File: config.mk
export PLATFORM = ihp-sg13g2
export DESIGN_NAME = tick_sequencer
export DESIGN_NICKNAME = d
export VERILOG_FILES = /design/src/rtl/tick_sequencer_pkg.sv /design/src/rtl/tick_sequencer_slow_clk_sync.sv /design/src/rtl/tick_sequencer.sv
export SDC_FILE = /design/constraint.sdc
export NUM_CORES = 1
export LEC_CHECK = 0
export ABC_AREA = 1
export ABC_CLOCK_PERIOD_IN_PS = 1500
export BUFFER_PORTS_ARGS = -buffer_cell sg13g2_buf_2
export CORE_MARGIN = 17
export CORE_UTILIZATION = 45
export CTS_CLUSTER_DIAMETER = 50
export DETAILED_ROUTE_END_ITERATION = 12
export GPL_TIMING_DRIVEN = 0
export PLACE_DENSITY = 0.64
export SKIP_LAST_GASP = 1
export SYNTH_ARGS = -nofsm -noshare
export SYNTH_HDL_FRONTEND = slang
export SYNTH_SLANG_ARGS = --single-unit
File: constraint.sdc
create_clock -name CLOCK_50 -period 1.5 [get_ports CLOCK_50]
set_clock_uncertainty 0.2 [all_clocks]
set_input_delay 0.15 -clock CLOCK_50 [delete_from_list [all_inputs] [get_ports CLOCK_50]]
set_output_delay 0.15 -clock CLOCK_50 [all_outputs]
set_load 0.05 [all_outputs]
File: src/rtl/tick_sequencer_pkg.sv
// tick_sequencer_pkg: shared encodings and helpers for the tick sequencer
//   SPD_*     speed_sel encodings (index of the selected divider output)
//   state_t   FSM state encodings, also the value driven on the state port
//   to_bcd    integer 0..99 to packed two-digit BCD
package tick_sequencer_pkg;
   localparam logic [1:0] SPD_025HZ = 2'b00;
   localparam logic [1:0] SPD_05HZ  = 2'b01;
   localparam logic [1:0] SPD_1HZ   = 2'b10;
   localparam logic [1:0] SPD_2HZ   = 2'b11;
   typedef enum logic [1:0] {
      ST_IDLE  = 2'b00,
      ST_RUN   = 2'b01,
      ST_PAUSE = 2'b10,
      ST_DONE  = 2'b11
   } state_t;
   function automatic logic [7:0] to_bcd(input int n);
      return {4'(n / 10), 4'(n % 10)};
   endfunction
endpackage

File: src/rtl/tick_sequencer_slow_clk_sync.sv
// tick_sequencer_slow_clk_sync: two-flop synchroniser for one slow divider output
//   CLOCK_50  in   system clock
//   reset     in   asynchronous, active-high
//   d         in   asynchronous level
//   q         out  level synchronised to CLOCK_50
module tick_sequencer_slow_clk_sync (
   input  logic CLOCK_50,
   input  logic reset,
   input  logic d,
   output logic q
);
   logic meta;
   always_ff @(posedge CLOCK_50 or posedge reset)
      if (reset) {q, meta} <= 2'b00;
      else       {q, meta} <= {meta, d};
endmodule

File: src/rtl/tick_sequencer.sv
// tick_sequencer: turns a selected slow square wave into single-cycle ticks that step
// a run/pause/done FSM driving a bouncing one-hot LED sweep and a BCD step counter
//   CLOCK_50   in   system clock
//   reset      in   asynchronous, active-high
//   C025Hz..C2Hz in slow square waves, treated as data
//   speed_sel  in   selects which square wave produces ticks
//   start      in   one-cycle pulse: (re)start a run from step 00
//   pause      in   one-cycle pulse: toggle RUN/PAUSE
//   tick       out  registered one-cycle pulse per selected rising edge
//   state      out  FSM state
//   leds       out  one-hot sweep position, all ones when done
//   step_bcd   out  two-digit BCD steps taken in the current run
//   done       out  high while in DONE
module tick_sequencer
   import tick_sequencer_pkg::*;
#(
   parameter int LED_W     = 8,
   parameter int MAX_STEPS = 60
) (
   input  logic             CLOCK_50,
   input  logic             reset,
   input  logic             C025Hz,
   input  logic             C05Hz,
   input  logic             C1Hz,
   input  logic             C2Hz,
   input  logic [1:0]       speed_sel,
   input  logic             start,
   input  logic             pause,
   output logic             tick,
   output logic [1:0]       state,
   output logic [LED_W-1:0] leds,
   output logic [7:0]       step_bcd,
   output logic             done
);
   localparam int         PW   = (LED_W > 1) ? $clog2(LED_W) : 1;
   localparam logic [7:0] LAST = to_bcd(MAX_STEPS - 1);
   logic [3:0]    raw, sync;
   logic [1:0]    sel_q;
   logic [2:0]    warm;
   logic          lvl, prev, hold, rise;
   state_t        st, st_n;
   logic [PW-1:0] pos, pos_n;
   logic          up, up_n;
   logic [7:0]    step, step_n;
   assign raw[SPD_025HZ] = C025Hz;
   assign raw[SPD_05HZ]  = C05Hz;
   assign raw[SPD_1HZ]   = C1Hz;
   assign raw[SPD_2HZ]   = C2Hz;
   for (genvar i = 0; i < 4; i++) begin : g_sync
      tick_sequencer_slow_clk_sync u_sync (
         .CLOCK_50 (CLOCK_50),
         .reset    (reset),
         .d        (raw[i]),
         .q        (sync[i])
      );
   end
   assign lvl = sync[speed_sel];
   // Edges are suppressed while the source is switching and until the synchroniser has
   // been refilled after reset, so a source that is already high never produces a tick.
   assign hold = (speed_sel != sel_q) || !warm[2];
   assign rise = lvl && !prev && !hold;
   always_ff @(posedge CLOCK_50 or posedge reset)
      if (reset) begin
         sel_q <= '0;
         warm  <= '0;
         prev  <= 1'b0;
         tick  <= 1'b0;
      end else begin
         sel_q <= speed_sel;
         warm  <= {warm[1:0], 1'b1};
         prev  <= lvl;
         tick  <= rise;
      end
   always_ff @(posedge CLOCK_50 or posedge reset)
      if (reset) begin
         st   <= ST_IDLE;
         pos  <= '0;
         up   <= 1'b1;
         step <= '0;
      end else begin
         st   <= st_n;
         pos  <= pos_n;
         up   <= up_n;
         step <= step_n;
      end
   always_comb begin
      st_n   = st;
      pos_n  = pos;
      up_n   = up;
      step_n = step;
      if (start) begin
         st_n   = ST_RUN;
         pos_n  = '0;
         up_n   = 1'b1;
         step_n = '0;
      end else if (st == ST_RUN) begin
         if (rise) begin
            pos_n  = up ? pos + 1'b1 : pos - 1'b1;
            up_n   = up ? (pos_n != PW'(LED_W - 1)) : (pos_n == '0);
            step_n = (step[3:0] == 4'd9) ? {step[7:4] + 4'd1, 4'd0} : step + 8'd1;
         end
         st_n = (rise && step == LAST) ? ST_DONE : pause ? ST_PAUSE : ST_RUN;
      end else if (st == ST_PAUSE && pause) begin
         st_n = ST_RUN;
      end
   end
   always_comb begin
      leds = (st == ST_DONE) ? '1 : (st == ST_IDLE) ? '0 : LED_W'(1) << pos;
      done = (st == ST_DONE);
   end
   assign state    = st;
   assign step_bcd = step;
endmodule

==> results of run 1 <==
cells in the mapped netlist:
library cell and n:
nand2_2 2, dfrbpq_1 29, xnor2_1 3, inv_4 1
a21oi_1 6, nor2b_1 3, tiehi 1, inv_1 19
nand2b_1 1, and3_1 1, nor2_2 5, nand2_1 37
nor2_1 14, nor3_1 5, buf_8 1, o21ai_1 21
inv_2 1, buf_1 1, buf_4 1, nand3_1 13
how the worst min path moves through the flow:
stage | slack, ns | from | endpoint | depth (start not counted)
6_report | 0.03 | speed_sel[1] | prev | 4
3_5_place_dp | -0.02 | warm[1] | warm[2] | 0
4_1_cts | 0.008 | speed_sel[1] | prev | 4
3_3_place_gp | -0.02 | g_sync[3].u_sync.meta | g_sync[3].u_sync.q | 0
5_1_grt | 0.02 | speed_sel[1] | prev | 4
2_1_floorplan | -0.02 | C025Hz | g_sync[0].u_sync.meta | 0
sequential cells by signal, summed over array words and instances (netlist names):
signal              cells
pos                     3
step_bcd                8
prev                    1
up                      1
tick                    1
sel_q                   2
g_sync.u_sync.q         4
state                   2
warm                    3
g_sync.u_sync.meta      4
power groups by stage:
stage | Combinational (W) | Sequential, W | Clock, W
after floorplan | 0.000120 | 0.00117 | 0
after global placement | 0.000233 | 0.00113 | 0
after detailed placement | 0.000243 | 0.00113 | 0
after CTS | 0.000265 | 0.00112 | 0.000426
after global routing | 0.000285 | 0.00113 | 0.000461
final | 0.000265 | 0.00112 | 0.000412
layout make-up:
| cell class | instances | area (µm²) | share of cell area (%) |
|---|---|---|---|
| buffer | 3 | 45.4 | 1.39 |
| clock buffer | 9 | 131 | 4.00 |
| clock inverter | 3 | 16.3 | 0.499 |
| inverter | 21 | 122 | 3.72 |
| multi-input combinational | 111 | 947 | 29.0 |
| sequential | 29 | 1420 | 43.5 |
| tie | 1 | 7.26 | 0.222 |
| timing repair buffer | 54 | 581 | 17.8 |
cell families after synthesis:
| family | count (synthesis) |
|---|---|
| AND/OR/NAND/NOR | 81 |
| flip-flops | 29 |
| AO/OA/AOI/OAI | 27 |
| buffers and inverters | 24 |
| XOR/XNOR | 3 |
| other | 1 |
timing repair:
| item | 4_1_cts | 5_1_grt |
|---|---|---|
| setup buffers | 0 | 2 |
| setup endpoints to repair | 0 | 9 |
| resized for setup | 0 | 1 |
| endpoints found under the hold margin | 16 | 0 |
| hold buffers | 14 | 0 |
through the flow:
stage	setup slack (ns)	utilization (%)	power [W]	instance area, µm²	cells
floorplan	0.220	-	0.00129	2540	165
global placement	0.197	52.2	0.00136	2810	194
detailed placement	0.0380	53.4	0.00137	2870	203
CTS	0.0478	60.4	0.00181	3250	229
global route	0.0102	60.8	0.00187	3270	231
finish	0.135	60.8	0.00180	3270	231
routing by layer:
layer   up-vias  GRT usage [%]
Metal1      680              -
Metal2      573           14.8
Metal3        8           9.33
Metal4        0              0
Metal5        -              0
worst max-delay path, cell delays in order:
cell	delay, ns
dlygate4sd3_1	0.36
buf_2	0.11
inv_1	0.09
buf_1	0.11
buf_1	0.17
nand2_1	0.11
nor3_1	0.12
a21oi_1	0.05
==> impl_metrics.yaml, run 1 <==
run_status:
  status: "complete, no violations"
floorplanning:
  core_area_um2: 5380
  num_rows: 19
  start_util_pct: 47.3
  tap_cells: 0
  die_w_um: 109
  fp.dieArea_um2: 11900
  dieHeight_um: 109
  boundaryPins: 30
synth:
  synthesis.nets: 175
  synth_area_leaders: "dfrbpq_1 (56%), nand2_1 (11%), o21ai_1 (7.5%), nand3_1 (4.6%), inv_1 (4.1%)"
  synthMuxAreaShare_pct: 0
  postSynthCellCount: 165
  yosys.area.top_type: "dfrbpq_1"
  synth_comb_area_leader: "simple AND/OR/NAND/NOR gates"
  synth-simple-area-share_pct: 25.9
  synth_compound_area_share_pct: 9.64
  ys_seq_area_share_pct: 55.9
  yosysWarnings: 1
  synth_xor_area_share_pct: 1.71
  ys_ff_latch: 29
  ys_types: 20
  syn_avg_cell_area_um2: 15.4
  synth_top_cell_area_share_pct: 55.9
  synth_area_um2: 2540
clock_network:
  cts_root_buffer: "buf_4"
  cts_tree: "built"
  cts-buffers-inserted: 9
  cts.path.max_buffers: 2
  numClockSinks: 29
  worstSkewPairLatency_ns: 0.22
  cts_max_level: 3
  clk_pin_slew_worst_paths_ns: 0.04
setup_path:
  crit_path_end: "state[0]"
  crit_path_start: "start"
  critPathLaunchType: "primary input"
  r2r_setup_slack_ns: 0.14
  r2r_end: "step_bcd[5]"
  crit_arrival_ns: 1.26
  crit_type: "in2reg"
  rr_startpoint: "prev"
  worstSetupEndpointType: "flip-flop"
  crit_fanout: 8
  crit_required_ns: 1.40
  rr_worst_depth: 11
sta:
  hold_slack_ns: 0.0253
  slew-limit-headroom_pct: 89.9
  hold_viol_final: 0
  finalMaxSlewViolations: 0
  period_share_pct: 91.0
  worst_pin_slew_ns: 0.254
  period_minus_slack_ns: 1.37
  grt_setup_unrepaired: "false"
  finalSetupViolations: 0
  drv_fanout: 0
  setup_tns_ns: 0
  max_freq_mhz: 732
route:
  drt_iter0_drc: 41
  dr.pass1.iters: 4
  drtAntennaViolNets: 0
  finalWirelength_mm: 4.63
  wl_metal4_um: 60
  top_layer: "Metal4"
  routedLengthmetal2_mm: 2.46
  vias: 1261
  wl_per_cell_um: 20.0
  wl_metal3_mm: 2.10
  vias_per_cell: 5.46
  drc: 0
pwr:
  p_comb_share_pct: 14.8
  power_density_nw_per_um2: 550
  vdd_ir_drop_max_uv: 6260
  power.leakage_nw: 149
  clkPwrFrac_pct: 22.9
  power_switching_w: 0.000391
  switching_share_pct: 21.7
  internal_power_w: 0.00141
  seqPwrFrac_pct: 62.3
min_path:
  hold_path.class: "in2reg"
finish:
  nNetsFinal: 240
  area_growth_pct: 28.6
  final_common_cell: "nand2_1"
  antenna_cells: 0
  final_cell_mix: "nand2_1 (37), buf_2 (30), dfrbpq_1 (29)"
  layout-drive-gt1-share_pct: 22.1
  fill_cells: 298
global_routing:
  grt_overflow_total: 0
  grt.total_usage_pct: 5.86
  antenna_found_initial: 0
  grt_pass1_wl_mm: 7.53
  grt_pass1_vias: 1299
  grt_max_degree: 9
placed_design:
  portBuffers: 29
  routabilityCongestion: 0.504
  hpwl_mm: 3.36
job:
  cap_viol_max_count: 0
(Power assumes the default switching activity.)
==> run 2: changes to the inputs <==
- ABC_CLOCK_PERIOD_IN_PS: 1500 -> 1200
- PLACE_DENSITY: 0.64 -> 0.67
- clock period: 1.5 -> 1.2 ns (I/O delays scaled with it)
==> run 2 against run 1 <==
Against the previous run: the run now ends with negative hold slack, negative setup slack unresolved; wire length is 3.6% higher; worst setup slack worse by 0.16 ns; via count is 3.7% higher; critical path depth grew 2; die area is the same; clock-buffer cell count up 4; cell count increased by 6.9%; highest routed layer unchanged.
==> impl_metrics.yaml, run 2 (same netlist as run 1, synthesis figures left out) <==
run_status:
  status: "finished, violations left"
  violations: "negative hold slack, negative setup slack"
route:
  wl_metal4_um: 70
  wl_per_cell_um: 19.4
  vias: 1308
  dr.pass1.iters: 4
  vias_per_cell: 5.30
  routedLengthmetal2_mm: 2.72
  finalWirelength_mm: 4.80
  drt_iter0_drc: 37
  drc: 0
  drtAntennaViolNets: 0
  wl_metal3_mm: 2.00
min_path:
  min-delay-start: "speed_sel[1]"
  hold_depth: 1
  hold_path.class: "in2reg"
  worstHoldEndpoint: "sel_q[1]"
sta:
  worst_pin_slew_ns: 0.253
  drv_fanout: 0
  finalSetupViolations: 7
  period_minus_slack_ns: 1.22
  grt_setup_unrepaired: "true"
  slew-limit-headroom_pct: 89.9
  period_share_pct: 102
  max_freq_mhz: 817
  hold_viol_final: 1
  finalMaxSlewViolations: 0
  setup_slack_ns: -0.0237
  hold_slack_ns: -0.184
setup_path:
  crit_arrival_ns: 1.12
  worstSetupEndpointType: "flip-flop"
  crit_type: "reg2reg"
  r2r_setup_slack_ns: -0.02
  path_buf_inv: 4
  path_delay_family: "simple AND/OR/NAND/NOR gates"
  critPathLaunchType: "flip-flop"
  rr_worst_depth: 10
  r2r_end: "step_bcd[2]"
  crit_required_ns: 1.09
  rr_startpoint: "prev"
  crit_fanout: 8
  slowest_delay_ns: 0.18
  crit_chain: "inv_2, nand2_2, nor2_2, nor2b_2, nand3_1, buf_4, buf_8, buf_16, o21ai_1, nor2_1"
  cp_slowest_cell: "dfrbpq_1"
floorplanning:
  start_util_pct: 47.3
  tap_cells: 0
  dieHeight_um: 109
  num_rows: 19
  die_w_um: 109
  fp.dieArea_um2: 11900
  core_area_um2: 5380
  boundaryPins: 30
clock_network:
  cts_max_level: 3
  numClockSinks: 29
  cts_root_buffer: "buf_4"
  cts_tree: "built"
  ctsHoldBuffers: 13
  worstSkewPairLatency_ns: 0.21
  clk_pin_slew_worst_paths_ns: 0.04
  cts-buffers-inserted: 9
  cts.path.max_buffers: 2
finish:
  finalNonFillerCells: 247
  area_growth_pct: 41.0
  antenna_cells: 0
  postLayoutCoreUtil_pct: 66.7
  layout-drive-gt1-share_pct: 31.2
  seq_area_um2: 1440
  largest_reg_flops: 8
  final_cell_mix: "nand2_1 (31), buf_1 (24), buf_2 (22)"
  fill_cells: 269
  nNetsFinal: 252
  multi_input_area_um2: 991
  final_common_cell: "nand2_1"
global_routing:
  grt_pass1_vias: 1268
  grt_overflow_total: 0
  antenna_found_initial: 0
  grt_max_degree: 9
  grt.total_usage_pct: 5.69
  grt_pass1_wl_mm: 7.52
placed_design:
  portBuffers: 29
  dp.cells: 203
  hpwl_mm: 3.30
  routabilityCongestion: 0.499
pwr:
  p_comb_share_pct: 15.9
  switching_share_pct: 21.6
  internal_power_w: 0.00184
  clkPwrFrac_pct: 23.8
  power_switching_w: 0.000506
  vdd_ir_drop_max_uv: 8510
  seqPwrFrac_pct: 60.2
  power.leakage_nw: 137
  power_density_nw_per_um2: 654
job:
  cap_viol_max_count: 0
run 2: worst register-to-register path, stage by stage (launching register included):
cell	delay (ns)
dfrbpq_1	0.18
inv_2	0.03
nand2_2	0.04
nor2_2	0.06
nor2b_2	0.10
nand3_1	0.08
buf_4	0.10
buf_8	0.08
buf_16	0.07
o21ai_1	0.10
nor2_1	0.06
run 2: final cells by class:
type / instances / share of cell area, %
Tie cell: 1 / 0.202
Inverter: 21 / 3.74
Clock inverter: 3 / 0.455
Sequential cell: 29 / 40.1
Multi-Input combinational cell: 111 / 27.6
Timing Repair Buffer: 66 / 21.9
Clock buffer: 13 / 4.45
Buffer: 3 / 1.52
run 2: timing repair:
action	4_1_cts	5_1_grt
setup buffers	8	7
resized for setup	20	20
setup endpoints to repair	19	22
pin swaps	5	15
endpoints found under the hold margin	20	2
run 2: worst max path at each step:
stage                       startpoint          end  slack (ns)  depth (start not counted)
after CTS                     sel_q[1]  step_bcd[3]      -0.004                         10
after floorplan            step_bcd[3]  step_bcd[7]       0.002                          8
final                             prev  step_bcd[2]       -0.02                         10
after global placement           reset       pos[0]       -0.07                          2
after detailed placement  speed_sel[0]  step_bcd[6]       -0.23                         11
after global routing              prev  step_bcd[3]       -0.11                         11
run 2: power groups by stage:
stage / Combinational [W] / Sequential (W) / Clock [W]
after floorplan: 0.000149 / 0.00147 / 0
after global placement: 0.000292 / 0.00142 / 0
after detailed placement: 0.000305 / 0.00142 / 0
after CTS: 0.000354 / 0.00141 / 0.000577
after global routing: 0.000399 / 0.00142 / 0.000626
final: 0.000374 / 0.00141 / 0.000559
run 2: metrics by stage:
stage / TNS [ns] / area [µm²] / setup slack, ns / total power (W)
after floorplan: 0 / 2550 / 0.00156 / 0.00162
after global placement: -1.89 / 2810 / -0.0665 / 0.00171
after detailed placement: -2.17 / 2880 / -0.231 / 0.00173
after CTS: -0.00664 / 3420 / -0.00408 / 0.00234
after global routing: -1.34 / 3590 / -0.111 / 0.00244
final: -0.0494 / 3590 / -0.0237 / 0.00234
run 2: per-layer routing:
layer   up-vias  part of all wire, %  track usage, %
Metal4        0                  1.5               0
Metal2      578                   57            14.7
Metal1      711                    -               -
Metal5        -                    0               0
Metal3       19                   42            8.85
